<file path="src/rtl/m8b_32.sv">
// Byte-to-word deframer: packs four MSB-first valid bytes into a 32-bit word, pulsing valid_8_32 on completion.
// Latency 1 clk_4f edge after byte 3; no backpressure: a valid_8 gap abandons the partial word with err_partial.
module m8b_32 #(
   parameter int CNT_W = 8
) (
   input  logic             clk_4f,
   input  logic             reset,
   input  logic [7:0]       data_8,
   input  logic             valid_8,
   output logic [31:0]      data_8_32,
   output logic             valid_8_32,
   output logic             err_partial,
   output logic [CNT_W-1:0] word_cnt
);

   typedef enum logic [1:0] {IDLE, B1, B2, B3} state_t;

   state_t           state_q, state_d;
   logic [31:0]      shift_q, shift_d;
   logic [31:0]      data_q, data_d;
   logic             vld_q, vld_d;
   logic             err_q, err_d;
   logic [CNT_W-1:0] cnt_q, cnt_d;

   always_comb begin
      state_d = state_q;
      shift_d = shift_q;
      data_d  = data_q;
      cnt_d   = cnt_q;
      vld_d   = 1'b0;
      err_d   = 1'b0;
      case (state_q)
         IDLE: begin
            if (valid_8) begin
               shift_d[31:24] = data_8;
               state_d        = B1;
            end
         end
         B1: begin
            if (valid_8) begin
               shift_d[23:16] = data_8;
               state_d        = B2;
            end else begin
               err_d   = 1'b1;
               state_d = IDLE;
            end
         end
         B2: begin
            if (valid_8) begin
               shift_d[15:8] = data_8;
               state_d       = B3;
            end else begin
               err_d   = 1'b1;
               state_d = IDLE;
            end
         end
         B3: begin
            // Final byte bypasses the shift register so the word lands on this edge.
            if (valid_8) begin
               data_d  = {shift_q[31:8], data_8};
               vld_d   = 1'b1;
               cnt_d   = cnt_q + CNT_W'(1);
               state_d = IDLE;
            end else begin
               err_d   = 1'b1;
               state_d = IDLE;
            end
         end
         default: state_d = IDLE;
      endcase
   end

   always_ff @(posedge clk_4f or negedge reset) begin
      if (!reset) begin
         state_q <= IDLE;
         shift_q <= 32'h0;
         data_q  <= 32'h0;
         vld_q   <= 1'b0;
         err_q   <= 1'b0;
         cnt_q   <= '0;
      end else begin
         state_q <= state_d;
         shift_q <= shift_d;
         data_q  <= data_d;
         vld_q   <= vld_d;
         err_q   <= err_d;
         cnt_q   <= cnt_d;
      end
   end

   assign data_8_32   = data_q;
   assign valid_8_32  = vld_q;
   assign err_partial = err_q;
   assign word_cnt    = cnt_q;

endmodule
</file>
<file path="config.mk">
export PLATFORM = ihp-sg13g2
export DESIGN_NAME = m8b_32
export DESIGN_NICKNAME = d
export VERILOG_FILES = /design/src/rtl/m8b_32.sv
export SDC_FILE = /design/constraint.sdc
export NUM_CORES = 1
export LEC_CHECK = 0
export ABC_AREA = 1
export CAP_MARGIN = 0
export CORE_AREA = 18 18 153 156
export CTS_CLUSTER_SIZE = 4
export DETAILED_ROUTE_END_ITERATION = 10
export DIE_AREA = 0 0 171 174
export DONT_BUFFER_PORTS = 1
export GPL_TIMING_DRIVEN = 0
export PLACE_DENSITY = 0.48
export SYNTH_ARGS = -nofsm -noshare
export SYNTH_HDL_FRONTEND = slang
export SYNTH_SLANG_ARGS = --single-unit
</file>
<file path="constraint.sdc">
create_clock -name clk_4f -period 0.82 [get_ports clk_4f]
set_input_delay 0.041 -clock clk_4f [delete_from_list [all_inputs] [get_ports clk_4f]]
set_output_delay 0.041 -clock clk_4f [all_outputs]
set_load 0.05 [all_outputs]
</file>
Word-level counts from Yosys, hierarchy flattened
Cells that the tools add are included.
Widths: inputs -> output; s select.
{"block": "classes", "add_sub_neg": 1, "eq_ne": 4, "mux": 8, "reduce_logical": 6}
{"cell": "$add 8x1->8 const B", "n": 1}
{"cell": "$pmux 2 s4", "n": 1}
{"cell": "$reduce_and 2->1", "n": 4}
{"cell": "$mux 2", "n": 3}
{"cell": "$eq 2x2->1 const B", "n": 2}
{"cell": "$mux 1", "n": 4}
{"cell": "$reduce_or 3->1", "n": 1}
{"cell": "$eq 2x1->1 const B", "n": 1}
{"cell": "$logic_not 2->1", "n": 1}
{"cell": "$ne 2x2->1 const B", "n": 1}
{"block": "word_totals", "register_bits": 68, "inputBits": 11, "output_inout_bits": 42, "word_cells": 27}

Logic depth before layout (Yosys ltp)
Gate-level depths: netlist of the first run.
{"block": "depth", "depth_word": 3, "mapped_depth": 6, "mapped_depth_nobuf": 5}

Worst setup path before layout of the first run
Ideal clock, no wire load.
{"block": "synth_path", "kind": "register to register", "startpoint": "register cnt_q[1] (netlist: word_cnt[1])", "endpoint": "register cnt_q[5] (netlist: word_cnt[5])", "setup_ps": 131, "t_arrival_ps": 828, "t_required_ps": 689, "path_slack_ps": -139, "path_stages_with_launch": 5, "n_path_buf": 0, "period_less_slack_ps": 959, "cell_sequence": "dfrbpq_1 -> nand3_1 -> nor3_1 -> nand2_1 -> xnor2_1"}
{"block": "synth_via", "elab_chain_len": 1}
{"element": "start, declared", "line": "23", "source": "logic [CNT_W-1:0] cnt_q, cnt_d;"}
{"element": "start signal, assigned", "line": "87", "source": "cnt_q <= cnt_d;"}
{"element": "$add 8x1->8", "line": "62", "source": "cnt_d = cnt_q + CNT_W'(1);"}
Every way passes these cells.
A chain may end at the register's enable or synchronous reset.

Final worst setup path of the first run
{"block": "layout_path", "startpoint": "register cnt_q[1] (netlist: word_cnt[1])", "endpoint": "register cnt_q[6] (netlist: word_cnt[6])"}
Same word-level chain as after synthesis.

==> results of run 1 <==
==> worst register-to-register path: stages, from the launching register on <==
cell      delay (ns)
dfrbpq_2        0.29
nand3_1         0.17
nor3_2          0.14
nand3_1         0.10
nand2_1         0.05
nand2_1         0.04
==> state kept, by name, indices dropped and copies added (netlist names) <==
| register | flops |
|---|---|
| data_8_32 | 32 |
| err_partial | 1 |
| shift_q | 24 |
| state_q | 2 |
| valid_8_32 | 1 |
| word_cnt | 8 |
==> routing by layer <==
layer	vias up	wire, um	GRT usage
Metal5	-	0	0
Metal3	2	4129	0.07221
Metal4	0	1	0
Metal2	768	4766	0.09960
Metal1	853	-	-
==> synthesized netlist by cell type (all sizes together) <==
library cell	count	area (um^2)
nand3	3	27.22
nor2b	3	27.22
nand4	2	21.77
nor2	4	29.03
nand2	39	286.7
buf	10	112.5
xor2	1	14.52
nor3	2	18.14
nand3b	2	25.40
mux2	24	435.5
xnor2	4	58.06
a21oi	2	18.14
inv	14	81.65
dfrbpq	68	3331
o21ai	32	290.3
==> where the power goes <==
| part | internal, mW | switching [mW] | total [mW] |
|---|---|---|---|
| Combinational | 0.455 | 0.243 | 0.697 |
| Clock | 1.51 | 0.955 | 2.47 |
| Sequential | 5.74 | 1.49 | 7.23 |
| Total | 7.70 | 2.69 | 10.4 |
==> cell type report <==
type	count	area (um^2)	share of cell area
buffer	8	237.7	0.03958
sequential	68	3348	0.5574
inverter	14	90.72	0.01511
multi-input combinational	118	1303	0.2169
timing repair buffer	28	569.7	0.09486
clock inverter	12	65.32	0.01088
clock buffer	17	391.9	0.06526
==> metrics by stage <==
step                      hold WS (ns)  setup slack [ns]  TNS [ns]  instances  utilization
after floorplan                0.09685          0.005331         0        210            -
after global placement          0.1161          -0.07705   -0.3949        210       0.2622
after detailed placement        0.1151           -0.2597    -7.184        217       0.2650
after CTS                      -0.1825          -0.06647    -1.086        263       0.3205
after global routing           -0.1934           -0.1192    -3.035        265       0.3284
final                          -0.1880          -0.07968    -1.591        265       0.3284
==> cells by family (layout without fill, tap and decap cells) <==
logic type,count (synthesis),in the layout,share of synthesized area
flops,68,68,0.6973
simple gates,55,55,0.09115
compound gates,34,34,0.06457
mux,24,24,0.09115
buf+inv,24,79,0.04064
xor+xnor,5,5,0.01519
==> placed cells by master, fill, tap and decap left out, types with 4 or more instances in the layout <==
cell            n
buf_1           4
buf_16          8
buf_2           4
buf_4           4
buf_8          24
dfrbpq_1       59
dfrbpq_2        9
dlygate4sd3_1   9
inv_1          24
mux2_1         24
nand2_1        30
nand2_2         9
o21ai_1        32
xnor2_1         4
==> repair_timing <==
item / CTS / global route
pin swaps: 4 / 1
setup endpoints to repair: 48 / 55
resized for setup: 44 / 19
setup buffers: 10 / 2
endpoints found under the hold margin: 104 / 68
==> worst max-delay path by stage <==
stage,cells after the start,slack (ns),startpoint,to
global route,5,-0.12,word_cnt[1],word_cnt[6]
global placement,4,-0.08,word_cnt[1],word_cnt[5]
detailed placement,5,-0.26,state_q[0],data_8_32[12]
CTS,5,-0.07,word_cnt[0],word_cnt[6]
finish,5,-0.08,word_cnt[1],word_cnt[6]
floorplan,4,0.005,word_cnt[5],word_cnt[7]
==> results_dict.tcl, run 1 <==
set metrics [dict create \
    clk_latency_ns 0.33 \
    fin_crit_sh 1.097 \
    grt_pass1_vias 1789 \
    synth_seq_area_share 0.6973 \
    layout_min_cycle_time_ns 0.8997 \
    rr_endpoint "word_cnt[6]" \
    ys_types 18 \
    die-area_um2 29750 \
    p_total_mw 10.39 \
    power.leakage_nw 811.7 \
    grt.total_usage 0.04235 \
    powerDensity_nw_per_um2 1730 \
    antenna_found_initial 0 \
    hold_violations 68 \
    n_tap_cell 0 \
    irDropWorstVdd_v 0.009484 \
    hold_path_class "in2async" \
    route.detailed.drc 0 \
    critPathBufInv 0 \
    crit_family "simple AND/OR/NAND/NOR gates" \
    clk_pin_slew_ns 0.03 \
    area_growth_pct 25.71 \
    diodes 0 \
    dpl.hpwl_mm 6.048 \
    start_util 0.2612 \
    rows 36 \
    cts.path.max_buffers 2 \
    worstSetupPathType "reg2reg" \
    grt-ovfl-total 0 \
    cap_violations 0 \
    vias 1623 \
    synth_nets 221 \
    core_um2 18290 \
    dr.pass1.iters 3 \
    grt_max_degree 69 \
    cp.required_ns 1.03 \
    worstMarginPinSlew_ns 0.2598 \
    fp.dieW_um 171 \
    cts_tree "done" \
    drive_above_1_share 0.2415 \
    whs_ns -0.1880 \
    yosys_warnings 1 \
    cts_root_buffer "buf_4" \
    syn-cell-area_um2 4777 \
    fin_ws_ns -0.07968 \
    finalNetCount 266 \
    postRouteAntennaNets 0 \
    die_height_um 174 \
    cts.sinks 68 \
    syn_avg_cell_area_um2 22.75 \
    cp_cell_sequence "nand3_1 > nor3_2 > nand3_1 > nand2_1 > nand2_1" \
    wirelength_mm 8.898 \
    slowest_stage "dfrbpq_2" \
    setup_viol 35 \
    drtIter0Drc 34 \
    slowest_delay_ns 0.29 \
    crit_fanout 5 \
    io_pins 53 \
    reg2reg_slack_ns -0.08 \
    violations "hold timing, fanout limit, setup timing" \
    status "complete, but fails checks" \
    crit_arrival_ns 1.11 \
    syn_inst 210 \
    htreeDepth 4 \
    routed_via_density 6.125 \
    fin_area_um2 6006 \
    n_fill_cell 1161 \
    fin_worst_skew_ns 0.002462 \
    port_buffers 0 \
    drv_fanout 1 \
    grt_pass1_wl_mm 13.14 \
    slew_viol_final 0 \
    placed_area_um2 4846 \
    synth-seq-cells 68 \
    maxSlewHeadroom 0.8964 \
    rr_worst_depth 5 \
    routabilityCongestion 0.5031 \
    fmax_mhz 1112 \
    crit_path_end_kind "register" \
    cts-hold-fix-buffers 9 \
    wl_per_cell_um 33.58 \
    startpoint_type "register" \
    rsz0062_at_grt "true" \
    reg2reg_from "word_cnt[1]" \
    cts_buffers 17 \
]
Note: power is estimated with default switching activity, not from simulation.
==> inputs of run 2 (changes only) <==
Clock period 0.82 ns to 0.9 ns, I/O delays scaled along.
==> results_dict.tcl, run 2 (synthesis results as in run 1) <==
set metrics [dict create \
    reg2reg_slack_ns -0.003 \
    irDropWorstVdd_v 0.01254 \
    dpl.hpwl_mm 6.094 \
    placed_area_um2 4835 \
    fmax_mhz 1107 \
    netSwitchingPower_mw 2.429 \
    fp.dieW_um 171 \
    drive_above_1_share 0.1908 \
    violations "hold timing, fanout limit, setup timing" \
    grt_pass1_vias 1775 \
    crit_arrival_ns 1.12 \
    swShare 0.2582 \
    cts_buffers 17 \
    antenna_found_initial 0 \
    cts_root_buffer "buf_4" \
    n_fill_cell 1183 \
    routabilityCongestion 0.4838 \
    diodes 0 \
    cts_tree "done" \
    status "complete, but fails checks" \
    start_util 0.2612 \
    hold_path_class "in2async" \
    clkPwrFrac 0.239 \
    worstMarginPinSlew_ns 0.2669 \
    fin_crit_sh 1.003 \
    area_growth_pct 18.72 \
    rr_endpoint "word_cnt[6]" \
    powerDensity_nw_per_um2 1659 \
    route.detailed.drc 0 \
    rsz0062_at_grt "true" \
    io_pins 53 \
    rr_worst_depth 5 \
    die-area_um2 29750 \
    power.leakage_nw 825.4 \
    rows 36 \
    port_buffers 0 \
    clk_latency_ns 0.33 \
    seqCellArea_um2 3346 \
    cts.path.max_buffers 2 \
    wl_per_cell_um 33.92 \
    whs_ns -0.1824 \
    grt.total_usage 0.04262 \
    n_tap_cell 0 \
    routed_via_density 6.122 \
    grt_pass1_wl_mm 13.26 \
    internal-power_mw 6.978 \
    fin_ws_ns -0.002978 \
    fin_util 0.3101 \
    crit_fanout 5 \
    startpoint_type "register" \
    hold_violations 68 \
    cap_violations 0 \
    htreeDepth 4 \
    reg2reg_from "word_cnt[1]" \
    crit_path_end_kind "register" \
    cp.required_ns 1.11 \
    drv_fanout 1 \
    slew_viol_final 0 \
    die_height_um 174 \
    layout_min_cycle_time_ns 0.9030 \
    drtIter0Drc 61 \
    wirelength_mm 8.888 \
    vias 1604 \
    grt_max_degree 69 \
    worstSetupStartpoint "word_cnt[1]" \
    core_um2 18290 \
    fin_area_um2 5672 \
    finalNetCount 263 \
    final_cell_mix "dfrbpq_1 (60), nand2_1 (37), o21ai_1 (32), inv_1 (24), mux2_1 (24)" \
    postRouteAntennaNets 0 \
    final_common_cell "dfrbpq_1" \
    clk_pin_slew_ns 0.03 \
    seqPwrFrac 0.699 \
    grt-ovfl-total 0 \
    multi_input_area_um2 1277 \
    largest_register_ffs 32 \
    fin_worst_skew_ns 0.004807 \
    cts.sinks 68 \
    worstSetupPathType "reg2reg" \
    setup_viol 1 \
    p_comb_frac 0.063 \
    dr.pass1.iters 4 \
    maxSlewHeadroom 0.8935 \
]
==> run 2: cell types whose count changed in the layout (fill, tap and decap cells not counted), moves of 2 or more <==
cell     change
buf_1        +2
buf_4        +4
nand2_2      -7
buf_16       -8
nand2_1      +7
==> run 2: metal layers <==
layer   global-route usage  wire length (um)  up-vias
Metal3             0.06937              3963        2
Metal4                   0                10        0
Metal2              0.1044              4914      759
Metal1                   -                 -      843
Metal5                   0                 0        -
==> run 2: critical path, stage by stage, from the launching register on <==
cell	delay, ns
dfrbpq_2	0.28
nand3_1	0.17
nor3_2	0.15
nand3_1	0.11
nand2_1	0.04
nand2_1	0.04
==> run 2: how the worst max path moves through the flow <==
stage                          endpoint  slack, ns  depth (start not counted)
after global routing        word_cnt[5]      -0.07                          4
after global placement      word_cnt[5]      -0.05                          4
final                       word_cnt[6]     -0.003                          5
after floorplan             word_cnt[5]       0.04                          4
after CTS                   word_cnt[6]     -0.006                          5
after detailed placement  data_8_32[16]      -0.18                          5
==> run 2: through the flow <==
stage | setup slack (ns) | power (mW) | cells | setup TNS [ns]
2_1_floorplan | 0.04300 | 6.895 | 210 | 0
3_3_place_gp | -0.05279 | 7.182 | 210 | -0.1201
3_5_place_dp | -0.1786 | 7.198 | 217 | -4.139
4_1_cts | -0.006281 | 9.497 | 258 | -0.008679
5_1_grt | -0.07125 | 9.797 | 262 | -0.3352
6_report | -0.002978 | 9.408 | 262 | -0.002978
==> run 2: what timing repair did <==
action,in CTS,in global routing
setup buffers,3,3
pin swaps,5,5
setup endpoints to repair,49,48
hold endpoints to repair,104,71
resized for setup,19,16
hold buffers,9,1
==> run 2: cell type report <==
cell class,instances,share of cell area
flip-flops and latches,68,0.5899
multi-input cells,118,0.2252
clock buffers,17,0.06910
repair buffers,23,0.06238
plain buffers,10,0.02591
inverters,14,0.01599
clock inverters,12,0.01152
==> run 2: power by group through the flow <==
stage	Sequential [mW]	Combinational [mW]	Clock, mW
2_1_floorplan	6.45	0.446	0
3_3_place_gp	6.67	0.510	0
3_5_place_dp	6.67	0.527	0
4_1_cts	6.64	0.570	2.29
5_1_grt	6.69	0.671	2.43
6_report	6.57	0.591	2.24
==> inputs of run 3 (changes only) <==
Settings changed: CTS_BUF_LIST set to sg13g2_buf_4 sg13g2_buf_8 sg13g2_buf_16.
==> results_dict.tcl, run 3 (synthesis results as in run 1) <==
set metrics [dict create \
    globalRoutemetal2Util 0.1032 \
    rows 36 \
    die-area_um2 29750 \
    hold_violations 68 \
    cts.path.max_buffers 2 \
    irDropWorstVdd_v 0.01543 \
    vias 1601 \
    top_usage_layer "Metal2" \
    maxSlewHeadroom 0.8702 \
    fin_worst_skew_ns 0.002403 \
    drtIter0Drc 65 \
    rsz0062_at_grt "true" \
    drv_fanout 1 \
    finalNetCount 261 \
    fp.dieW_um 171 \
    antenna_found_initial 0 \
    worstMarginPinSlew_ns 0.3255 \
    grt_max_degree 69 \
    cts_buffers 17 \
    n_tap_cell 0 \
    startpoint_type "register" \
    slew_viol_final 0 \
    wl_per_cell_um 34.14 \
    dp_slack_ns -0.1786 \
    dpl.hpwl_mm 6.094 \
    worstSetupPathType "reg2reg" \
    largest_register_ffs 32 \
    htreeDepth 4 \
    dr.pass1.iters 4 \
    grt_use_metal4 0 \
    status "complete, but fails checks" \
    routed_via_density 6.158 \
    route.detailed.drc 0 \
    fin_ws_ns -0.0006144 \
    start_util 0.2612 \
    diodes 0 \
    port_buffers 0 \
    fin_crit_sh 1.001 \
    placed_area_um2 4835 \
    layout_min_cycle_time_ns 0.9006 \
    metal3_usage 0.06973 \
    crit_path_end_kind "register" \
    cts_tree "done" \
    grt_pass1_vias 1779 \
    cp.required_ns 1.24 \
    crit_arrival_ns 1.24 \
    routabilityCongestion 0.4838 \
    crit_fanout 5 \
    cap_violations 0 \
    drive_above_1_share 0.1923 \
    tns_ns -0.0006144 \
    setup_viol 1 \
    powerDensity_nw_per_um2 1837 \
    cts.sinks 68 \
    area_growth_pct 25.14 \
    clk_pin_slew_ns 0.03 \
    die_height_um 174 \
    core_um2 18290 \
    whs_ns -0.3070 \
    power.leakage_nw 817.6 \
    violations "hold timing, fanout limit, setup timing" \
    io_pins 53 \
    final_common_cell "dfrbpq_1" \
    hold_path_class "in2async" \
    postRouteAntennaNets 0 \
    fin_util 0.3269 \
    grt-ovfl-total 0 \
    fmax_mhz 1110 \
    grt_pass1_wl_mm 13.26 \
    cts_root_buffer "buf_4" \
    final_cell_mix "dfrbpq_1 (60), nand2_1 (37), o21ai_1 (32), inv_1 (24), mux2_1 (24)" \
    clk_latency_ns 0.45 \
    wirelength_mm 8.876 \
    fin_area_um2 5978 \
    grt.total_usage 0.04245 \
]
run 3: timing repair:
| action | in CTS | in global routing |
|---|---|---|
| hold buffers | 10 | 1 |
| gates cloned | 0 | 0 |
| endpoints found under the setup margin | 49 | 45 |
| hold endpoints to repair | 116 | 106 |
| gates resized for setup | 19 | 11 |
| setup buffers | 3 | 0 |
| pin swaps | 5 | 6 |
run 3: area by class of cell:
cell class	count	area, um^2
Inverter	14	83.46
Buffer	10	141.5
Fill cell	1153	12310
Clock inverter	12	65.32
Timing Repair Buffer	21	324.8
Multi-Input combinational cell	118	1277
Sequential cell	68	3346
Clock buffer	17	740.3
run 3: per-stage QoR:
step	instances	hold slack [ns]	total power, mW
after floorplan	210	0.1009	6.895
after global placement	210	0.1158	7.182
after detailed placement	217	0.1156	7.198
after CTS	259	-0.3063	11.11
after global routing	260	-0.3090	11.40
final	260	-0.3070	10.98
run 3: final timing paths:
path | start | endpoint | slack, ns | cells past startpoint
min in group clk_4f | valid_8 | state_q[0] | 0.05 | 2
setup reg to reg | word_cnt[1] | word_cnt[6] | -0.0006 | 5
max in group asynchronous | reset | data_8_32[2] | 1.15 | 0
hold reg to reg | shift_q[16] | shift_q[16] | 0.29 | 2
hold / removal | reset | word_cnt[7] | -0.31 | 0
setup / recovery | word_cnt[1] | word_cnt[6] | -0.0006 | 5
run 3: report_power, final:
part	switching [mW]	internal, mW
Sequential	1.35	5.22
Combinational	0.211	0.370
Clock	1.08	2.75
Total	2.64	8.34
run 3: worst max-delay path, stage by stage, from the launching register on:
cell      delay (ns)
dfrbpq_2        0.28
nand3_1         0.17
nor3_2          0.15
nand3_1         0.11
nand2_1         0.04
nand2_1         0.04
run 3: routing by layer:
layer / wire length (um) / part of all wire / vias up
Metal5: 0 / 0 / -
Metal4: 15 / 0.0017 / 0
Metal3: 3960 / 0.45 / 8
Metal2: 4900 / 0.55 / 749
Metal1: - / - / 844
